--- src/rtl/nes_clock_sequencer.sv ---
`default_nettype none
// ============================================================================
// Module      : nes_clock_sequencer
// Description : Derives CPU/PPU clock enables, CPU phi2 (M2), CPU reset hold
//               and a CPU cycle counter from the master clock, with NTSC/PAL
//               divider selection and a halt / single-step debug controller.
// Revision    : 1.0 - initial release
// ============================================================================
module nes_clock_sequencer #(
   parameter int NTSC_CPU_DIV = 12,
   parameter int NTSC_PPU_DIV = 4,
   parameter int PAL_CPU_DIV  = 16,
   parameter int PAL_PPU_DIV  = 5,
   parameter int RESET_HOLD   = 8,
   parameter int CNT_W        = 32
) (
   input  logic             MCLK,
   input  logic             RESET,
   input  logic             PAL_MODE,
   input  logic             HALT,
   input  logic             STEP,
   output logic             CPU_CE,
   output logic             PPU_CE,
   output logic             M2,
   output logic             CPU_RESET,
   output logic [CNT_W-1:0] CPU_CYCLES,
   output logic             HALTED
);

   localparam int MAX_CPU_DIV = (NTSC_CPU_DIV > PAL_CPU_DIV) ? NTSC_CPU_DIV : PAL_CPU_DIV;
   localparam int MAX_PPU_DIV = (NTSC_PPU_DIV > PAL_PPU_DIV) ? NTSC_PPU_DIV : PAL_PPU_DIV;
   localparam int CW = $clog2(MAX_CPU_DIV + 1);
   localparam int PW = $clog2(MAX_PPU_DIV + 1);
   localparam int HW = $clog2(RESET_HOLD + 1);

   typedef enum logic [1:0] {
      S_RUN    = 2'd0,
      S_HALTED = 2'd1,
      S_STEP   = 2'd2
   } state_t;

   state_t        state;
   logic [CW-1:0] cdiv;
   logic [PW-1:0] pdiv;
   logic          pal_q;
   logic          step_q;
   logic [HW-1:0] hold_cnt;

   logic [CW-1:0] cpu_last;
   logic [PW-1:0] ppu_last;
   logic [CW-1:0] m2_thresh;
   logic          advance;
   logic          cpu_wrap;
   logic          ppu_wrap;
   logic          step_rise;

   // Divider terminal counts and phi2 low-phase length follow the latched mode
   assign cpu_last  = pal_q ? CW'(PAL_CPU_DIV - 1) : CW'(NTSC_CPU_DIV - 1);
   assign ppu_last  = pal_q ? PW'(PAL_PPU_DIV - 1) : PW'(NTSC_PPU_DIV - 1);
   assign m2_thresh = pal_q ? CW'((PAL_CPU_DIV * 3) / 8) : CW'((NTSC_CPU_DIV * 3) / 8);

   assign advance   = (state != S_HALTED);
   assign cpu_wrap  = advance && (cdiv == cpu_last);
   assign ppu_wrap  = advance && (pdiv == ppu_last);
   assign step_rise = STEP & ~step_q;

   // Enables and M2 are decoded purely from registered state, so they are
   // glitch-free and freeze naturally while the counters hold in HALTED
   assign CPU_CE = cpu_wrap;
   assign PPU_CE = ppu_wrap;
   assign M2     = (cdiv >= m2_thresh);
   assign HALTED = (state == S_HALTED);

   // Dividers, mode latch, cycle counter, CPU reset hold and run/halt/step FSM
   always_ff @(posedge MCLK) begin
      if (RESET) begin
         state      <= S_RUN;
         cdiv       <= '0;
         pdiv       <= '0;
         pal_q      <= PAL_MODE;
         step_q     <= 1'b0;
         hold_cnt   <= '0;
         CPU_RESET  <= 1'b1;
         CPU_CYCLES <= '0;
      end else begin
         step_q <= STEP;

         if (advance) begin
            cdiv <= cpu_wrap ? '0 : cdiv + 1'b1;
            pdiv <= ppu_wrap ? '0 : pdiv + 1'b1;
         end

         if (cpu_wrap) begin
            CPU_CYCLES <= CPU_CYCLES + 1'b1;
            // Mode is only taken at a CPU cycle boundary; a change realigns
            // the PPU divider with the new CPU period
            pal_q <= PAL_MODE;
            if (PAL_MODE != pal_q) begin
               pdiv <= '0;
            end
            if (CPU_RESET) begin
               if (hold_cnt == HW'(RESET_HOLD - 1)) begin
                  CPU_RESET <= 1'b0;
               end else begin
                  hold_cnt <= hold_cnt + 1'b1;
               end
            end
         end

         case (state)
            S_RUN: begin
               if (cpu_wrap && HALT) begin
                  state <= S_HALTED;
               end
            end
            S_HALTED: begin
               if (!HALT) begin
                  state <= S_RUN;
               end else if (step_rise) begin
                  state <= S_STEP;
               end
            end
            S_STEP: begin
               // STEP edges seen here are deliberately dropped, not queued
               if (cpu_wrap) begin
                  state <= HALT ? S_HALTED : S_RUN;
               end
            end
            default: state <= S_RUN;
         endcase
      end
   end

endmodule
`default_nettype wire

--- config.mk ---
export PLATFORM = asap7
export DESIGN_NAME = nes_clock_sequencer
export DESIGN_NICKNAME = d
export VERILOG_FILES = /design/src/rtl/nes_clock_sequencer.sv
export SDC_FILE = /design/constraint.sdc
export NUM_CORES = 1
export LEC_CHECK = 0
export ABC_AREA = 1
export CORE_MARGIN = 1.5
export CORE_UTILIZATION = 55
export CORNER = BC
export CTS_BUF_LIST = BUFx4_ASAP7_75t_R BUFx8_ASAP7_75t_R BUFx16f_ASAP7_75t_R
export DETAILED_ROUTE_END_ITERATION = 12
export DONT_BUFFER_PORTS = 1
export HOLD_SLACK_MARGIN = 15.0
export PLACE_DENSITY_LB_ADDON = 0.15
export SLEW_MARGIN = 10
export SYNTH_ARGS = -nofsm -noshare
export SYNTH_HDL_FRONTEND = slang
export SYNTH_SLANG_ARGS = --single-unit
--- constraint.sdc ---
# times in ps, capacitances in fF
create_clock -name MCLK -period 240 [get_ports MCLK]
set_input_delay 48 -clock MCLK [delete_from_list [all_inputs] [get_ports MCLK]]
set_output_delay 48 -clock MCLK [all_outputs]
set_load 0.5 [all_outputs]
==> results of run 1 <==
## worst paths after layout
path | from | to | slack [ps]
worst max-delay path | cdiv[4] | CPU_CE | 9
worst min-delay path | PAL_MODE | pal_q | 17
worst max register to register | cdiv[4] | CPU_CYCLES[1] | 32
worst min register to register | state[1] | state[1] | 39
## power by group
part	switching, mW	total (mW)	internal, mW
logic	0.0219	0.0393	0.0174
registers	0.00465	0.315	0.310
clock network	0.102	0.209	0.107
total	0.129	0.564	0.435
## stage by stage
stage,setup slack (ps),cell area [µm²],utilization,hold slack [ps]
floorplan,55.8,48.8,-,37.4
global placement,34.6,49.7,0.576,38.1
detailed placement,31.1,49.7,0.576,38.5
CTS,11.0,51.1,0.593,16.3
global route,1.85,51.1,0.593,15.6
finish,9.24,51.1,0.593,17.4
## cell type report
class	instances	area, µm²
clock buffer	8	1.04
inverter	56	2.46
tap	68	1.98
multi-input combinational	291	30.4
timing repair buffer	12	0.977
sequential	49	14.3
fill	490	35.1
## registers in the layout (all words and copies together) (netlist names)
| register | flops |
|---|---|
| CPU_CYCLES | 32 |
| state | 2 |
| pdiv | 3 |
| cdiv | 5 |
| step_q | 1 |
| CPU_RESET | 1 |
| hold_cnt | 4 |
| pal_q | 1 |
## metal layers
metal  vias up  wire [µm]  GRT usage
M1        1272          -          -
M2        1615        338      0.147
M3          94        419      0.146
M4          25         61     0.0244
M5           0         18     0.0124
M6           0          0          0
M7           -          0          0
## synthesized netlist by cell type (3+ instances only)
cell      instances
NAND2x2           5
XNOR2x2           3
NAND2x1          72
NOR2x1           86
AOI21x1           7
BUFx6f            5
NAND3x1           7
BUFx2             7
AO21x1            9
OAI21x1          21
OR4x1             5
OA21x2            4
AND2x2           12
DFFHQNx1         49
NOR3x1           14
AND3x1           17
NOR2x2            9
INVx1            55
XOR2x2            8
## cells by family (layout without fill, tap and decap cells)
kind of cell | Yosys count | count (layout) | share of synthesized area
and+or+nand+nor | 234 | 234 | 0.478
buffers and inverters | 71 | 76 | 0.0857
DFF | 49 | 49 | 0.293
AOI/OAI and AO/OA | 46 | 46 | 0.108
xor gates and xnor gates | 11 | 11 | 0.0361
## critical path: stages, from the launching register on
cell,delay (ps)
DFFHQNx1,45
INVx1,15
NOR2x1,11
NAND2x1,22
NOR3x2,41
==> impl_metrics.yaml, run 1 <==
synth:
  ys_seq_area_frac: 0.293
  synth_top_area_cell: "DFFHQNx1"
  yosysWarningCount: 1
  ys_seq_elements: 49
  synth_cells: 411
  synth_top_area_frac: 0.293
  synthFlopType: "DFFHQNx1"
  synth-async-reset-ratio: 0
  avgSynthCellArea_um2: 0.119
  ys_types: 31
  synth.area.top_cells: "DFFHQNx1 (29%), NOR2x1 (15%), NAND2x1 (13%)"
  synth_fp_nets: 416
  netlist_area_um2: 48.8
global_route:
  grt_pass1_wl_um: 1360
  first_global_vias: 2953
  grt_max_degree: 18
  grt_usage: 0.0684
  globalRoute.totalOverflow: 0
floorplanning:
  fp.dieW_um: 12.4
  io_pins: 42
  start_util: 0.566
  core_um2: 86.3
  die_h_um: 12.4
  dieArea_um2: 154
  rows: 34
finish:
  final_nets: 420
  final_cell_mix: "NOR2x1 (86), NAND2x1 (72), INVx1 (55)"
  drive_gt1_frac: 0.168
  mostFrequentLayoutCell: "NOR2x1"
  fin_cells: 484
  antenna_cells: 0
  area_growth_pct: 4.66
sta:
  slew_headroom: 0.734
  finClkSkew_ps: 3.68
  min_period_ps: 231
  finalSetupTns_ps: 0
  hold_viol_final: 0
  setup_violations: 0
  fin_crit_sh: 0.962
  worstMarginPinSlew_ps: 85.1
  drv_slew: 0
  fmax_ghz: 4.33
  rsz0062_at_grt: "false"
placement:
  gp_congestion: 0.532
  portBuffers: 0
  dpl.cell_count: 471
  dp_hpwl_um: 678
cts:
  h-tree-depth: 2
  cts.reportedPaths.clkPinSlew_ps: 23
  cts_hold_buf: 5
  cts_setup_buffers: 0
  cts_made_buffers: 5
  cts_sinks: 49
  cts_tree: "done"
  cts.repair.resized: 0
  cts_buffer_depth: 2
  clk_latency_ps: 44
  ctsRootBufferMaster: "BUFx4"
route:
  drt_iter0_drc: 24
  wl_per_cell_um: 1.73
  ant_nets: 0
  first_pass_iters: 3
  routed_wl_um: 837
  dr_total_vias: 3006
  drc: 0
  viasPerCell: 6.21
power:
  finalPower_mw: 0.564
  peakVddDrop_v: 0.00404
  p_per_area_nw_per_um2: 11000
  p_leak_nw: 28.2
worst_hold_path:
  hp-class: "input pin to register"
  hold_depth: 2
job:
  cap_violations: 0
setup_path:
  cp.required_ps: 192
  reg2reg_depth: 7
  worst_setup_path_end_kind: "output port"
  critPathMaxFanout: 17
  crit_type: "register to output port"
  startpoint_type: "register"
  crit_arrival_ps: 183
run_status:
  status: "finished, final reports clean"
No activity file was read; power rests on OpenSTA's default activity.
==> run 2, diff against run 1 <==
Clock period 240 ps to 190 ps, I/O delays scaled along.
==> impl_metrics.yaml, run 2 (same netlist as run 1, synthesis figures left out) <==
cts:
  cts_tree: "done"
  cts.reportedPaths.clkPinSlew_ps: 23
  cts_sinks: 49
  cts_buffer_depth: 2
  cts_made_buffers: 5
  clk_latency_ps: 44
  ctsRootBufferMaster: "BUFx4"
  h-tree-depth: 2
finish:
  final_cell_mix: "NOR2x1 (83), NAND2x1 (72), INVx1 (53)"
  mostFrequentLayoutCell: "NOR2x1"
  fin_area_um2: 56.0
  largestRegisters: "CPU_CYCLES (32), cdiv (5), hold_cnt (4)"
  antenna_cells: 0
  drive_gt1_frac: 0.271
  final_util: 0.650
  area_growth_pct: 14.7
  regMostFlops: "CPU_CYCLES"
  fin_cells: 536
  final_nets: 472
  largest_reg_flops: 32
route:
  drt_iter0_drc: 43
  drc: 0
  viasPerCell: 6.02
  routed_wl_um: 911
  first_pass_iters: 2
  wl_per_cell_um: 1.70
  dr_total_vias: 3227
  ant_nets: 0
setup_path:
  crit_arrival_ps: 159
  startpoint_type: "register"
  cpPeakStageDelay_ps: 48
  cp_cell_sequence: "XOR2x2 > NOR3x2 > BUFx6f"
  cp.required_ps: 152
  crit_type: "register to output port"
  cpMaxStageDelayCell: "DFFHQNx1"
  critPathMaxFanout: 5
  worst_setup_path_end_kind: "output port"
sta:
  finalWorstSetupSlack_ps: -6.80
  min_period_ps: 197
  worstMarginPinSlew_ps: 56.1
  hold_viol_final: 0
  slew_headroom: 0.825
  setup_violations: 2
  finClkSkew_ps: 3.86
  fin_crit_sh: 1.04
  rsz0062_at_grt: "true"
  drv_slew: 0
  fmax_ghz: 5.08
  hold-worst-slack_ps: 16.1
worst_hold_path:
  hp-class: "input pin to register"
power:
  finalPower_mw: 0.668
  peakVddDrop_v: 0.00450
  p_per_area_nw_per_um2: 11900
  p_leak_nw: 35.4
placement:
  dp_hpwl_um: 700
  dpl.cell_count: 497
  portBuffers: 0
  dpl-instance-area_um2: 52.4
  gp_congestion: 0.541
floorplanning:
  dieArea_um2: 154
  rows: 34
  io_pins: 42
  start_util: 0.566
  die_h_um: 12.4
  core_um2: 86.3
  fp.dieW_um: 12.4
job:
  cap_violations: 0
global_route:
  globalRoute.totalOverflow: 0
  grt_max_degree: 26
  grt_usage: 0.0732
  grt_pass1_wl_um: 1460
  first_global_vias: 3161
run_status:
  status: "finished, violations left"
  violations: "negative setup slack"
## run 2: cell types whose count changed in the layout (fill, tap and decap cells not counted), sizes merged
cell / before / now
BUF: 20 / 70
INV: 56 / 58
## run 2: per-layer routing
metal | vias up | part of all wire | wire, µm | global-route usage
M7 | - | 0 | 0 | 0
M6 | 0 | 0 | 0 | 0
M5 | 0 | 0.024 | 22 | 0.0132
M4 | 24 | 0.083 | 76 | 0.0246
M3 | 130 | 0.51 | 462 | 0.157
M2 | 1697 | 0.38 | 349 | 0.158
M1 | 1376 | - | - | -
## run 2: final cells by class
| class | instances | area (µm²) |
|---|---|---|
| clock inverters | 2 | 0.117 |
| flip-flops and latches | 49 | 14.3 |
| well taps | 68 | 1.98 |
| multi-input cells | 291 | 30.5 |
| clock buffers | 6 | 0.612 |
| repair buffers | 64 | 5.98 |
| fillers | 494 | 30.2 |
| inverters | 56 | 2.51 |
## run 2: final timing paths
check,startpoint,to,slack (ps),cells after the start
hold reg to reg,state[1],state[1],50,2
hold / removal,STEP,step_q,16,3
setup reg to reg,cdiv[0],CPU_CYCLES[16],-1,8
setup / recovery,cdiv[2],CPU_CE,-7,3
## run 2: worst max-delay path, delay by kind of cell (launching register included)
kind | cells | cell delay [ps]
and+or+nand+nor | 1 | 14
buffers and inverters | 1 | 17
DFF | 1 | 48
xor gates and xnor gates | 1 | 33
## run 2: power breakdown
group	switching (mW)	total [mW]	internal, mW
combinational	0.0315	0.0615	0.0300
clock	0.130	0.209	0.0796
sequential	0.00509	0.397	0.392
total	0.166	0.668	0.501
## run 2: per-stage QoR
step / worst slack [ps] / TNS (ps)
global placement: 3.25 / 0
detailed placement: 1.99 / 0
global route: -12.1 / -52.7
finish: -6.80 / -8.26
floorplan: 5.76 / 0
CTS: -9.56 / -13.0
## run 2: what timing repair did
action	CTS	global route
hold buffers	8	1
gates resized for setup	4	5
hold endpoints to repair	18	1
setup buffers	5	17
pin swaps	4	14
cloned	1	1
setup endpoints to repair	2	11
==> run 3, diff against run 2 <==
Settings changed: ABC_AREA 1 to unset, HOLD_SLACK_MARGIN 15.0 to 8.0.
==> impl_metrics.yaml, run 3 <==
power:
  pwr-share-seq: 0.577
  clkPwrFrac: 0.349
  p_sw_mw: 0.156
  p_leak_nw: 36.9
  finalPower_mw: 0.688
  p_per_area_nw_per_um2: 14300
  pwr-share-comb: 0.073
  peakVddDrop_v: 0.00492
  p_int_mw: 0.532
  netSwitchingFraction: 0.227
floorplanning:
  die_h_um: 11.4
  start_util: 0.570
  dieArea_um2: 129
  core_um2: 67.4
  rows: 30
  io_pins: 42
  fp.dieW_um: 11.4
route:
  viasPerCell: 6.77
  first_pass_iters: 4
  ant_nets: 0
  wl_per_cell_um: 1.85
  routed_wl_um: 824
  drt_iter0_drc: 66
  dr_total_vias: 3019
  drc: 0
sta:
  drv_slew: 0
  finClkSkew_ps: 3.01
  fmax_ghz: 4.57
  setup_violations: 41
  worstMarginPinSlew_ps: 66.0
  finalWorstSetupSlack_ps: -29.1
  min_period_ps: 219
  finalSetupTns_ps: -689
  slew_headroom: 0.794
  rsz0062_at_grt: "true"
  hold_viol_final: 0
  fin_crit_sh: 1.15
synth:
  yosysWarningCount: 1
  synth.area.top_cells: "DFFHQNx1 (37%), OR4x1 (7.4%), XNOR2x2 (6.7%)"
  avgSynthCellArea_um2: 0.125
  synthTopCellsByCount: "DFFHQNx1 (49), INVx1 (49), OR4x1 (28)"
  ys_seq_elements: 49
  synth_top_area_cell: "DFFHQNx1"
  synth_top_area_frac: 0.372
  ys_types: 27
  synthFlopType: "DFFHQNx1"
  synth_fp_nets: 311
  ys_seq_area_frac: 0.372
  synth_cells: 306
  synth-async-reset-ratio: 0
  netlist_area_um2: 38.4
global_route:
  grt_usage: 0.0804
  globalRoute.totalOverflow: 0
  grt_util_m3: 0.156
  grt_max_degree: 25
  use_m2: 0.189
  first_global_vias: 2781
  grt_use_m4: 0.0314
  busiest_layer: "M2"
  grt_pass1_wl_um: 1330
cts:
  cts_tree: "done"
  cts.reportedPaths.clkPinSlew_ps: 23
  cts_buffer_depth: 2
  clk_latency_ps: 44
  cts_sinks: 49
  ctsRootBufferMaster: "BUFx4"
  cts_made_buffers: 5
  h-tree-depth: 2
finish:
  n_fill_cell: 357
  largestRegisters: "CPU_CYCLES (32), cdiv (5), hold_cnt (4)"
  area_growth_pct: 25.8
  fin_area_um2: 48.3
  final_cell_mix: "BUFx3 (68), DFFHQNx1 (48), INVx1 (46)"
  mostFrequentLayoutCell: "BUFx3"
  antenna_cells: 0
  fin_cells: 446
  largest_reg_flops: 32
  drive_gt1_frac: 0.399
  final_nets: 390
  regMostFlops: "CPU_CYCLES"
job:
  cap_violations: 0
placement:
  dp_hpwl_um: 601
  gp_congestion: 0.539
  portBuffers: 0
  dpl.cell_count: 412
  dpl-instance-area_um2: 44.4
setup_path:
  cp.required_ps: 152
  crit_arrival_ps: 181
  critPathMaxFanout: 4
  startpoint_type: "register"
  crit_type: "register to output port"
  worst_setup_path_end_kind: "output port"
run_status:
  violations: "negative setup slack"
  status: "finished, violations left"
worst_hold_path:
  hp-class: "input pin to register"
[run 3: worst paths after layout]
| kind | start | to | slack (ps) | cells after the start |
|---|---|---|---|---|
| setup reg to reg | pal_q | CPU_CYCLES[6] | -25 | 7 |
| hold reg to reg | hold_cnt[1] | hold_cnt[1] | 48 | 2 |
| setup / recovery | pal_q | CPU_CE | -29 | 5 |
| hold / removal | RESET | pal_q | 11 | 2 |
[run 3: repair_timing]
item | 4_1_cts | 5_1_grt
endpoints found under the hold margin | 15 | 0
gates resized for setup | 16 | 3
hold buffers | 6 | 0
gates cloned | 2 | 0
setup buffers | 16 | 3
setup endpoints to repair | 36 | 41
pin swaps | 26 | 15
[run 3: logic make-up after synthesis]
family,synth area share
simple gates,0.330
buf+inv,0.0900
flops,0.372
compound gates,0.128
xor+xnor,0.0798
[run 3: routing by layer]
layer | wire length [µm] | up-vias
M7 | 0 | -
M6 | 0 | 0
M5 | 26 | 0
M4 | 96 | 28
M3 | 381 | 171
M2 | 319 | 1606
M1 | - | 1214
[run 3: final cells by class]
class	count	area, µm²	area share
Clock buffer	7	0.860	0.0178
Tap cell	60	1.75	0.0362
Clock inverter	1	0.0583	0.00121
Multi-Input combinational cell	196	21.2	0.440
Sequential cell	49	14.3	0.296
Timing Repair Buffer	84	7.84	0.162
Inverter	49	2.22	0.0459
[run 3: power by group through the flow]
stage | Clock [mW] | Combinational [mW] | Sequential [mW]
global placement | 0 | 0.0367 | 0.413
floorplan | 0 | 0.0324 | 0.414
finish | 0.241 | 0.0505 | 0.397
detailed placement | 0 | 0.0369 | 0.413
global route | 0.251 | 0.0525 | 0.398
CTS | 0.240 | 0.0497 | 0.398
[run 3: worst max-delay path, cell delays in order (launching register included)]
cell      delay (ps)
DFFHQNx2          47
BUFx6f            15
XNOR2x2           19
AND4x1            24
BUFx3             16
AND2x4            15
[run 3: per-stage QoR]
stage               setup slack [ps]  hold slack (ps)   util
floorplan                      -18.7             37.5      -
detailed placement             -20.0             34.4  0.660
global placement               -18.0             34.4  0.660
CTS                            -26.8             11.9  0.710
finish                         -29.1             10.8  0.717
global route                   -33.5             9.83  0.717
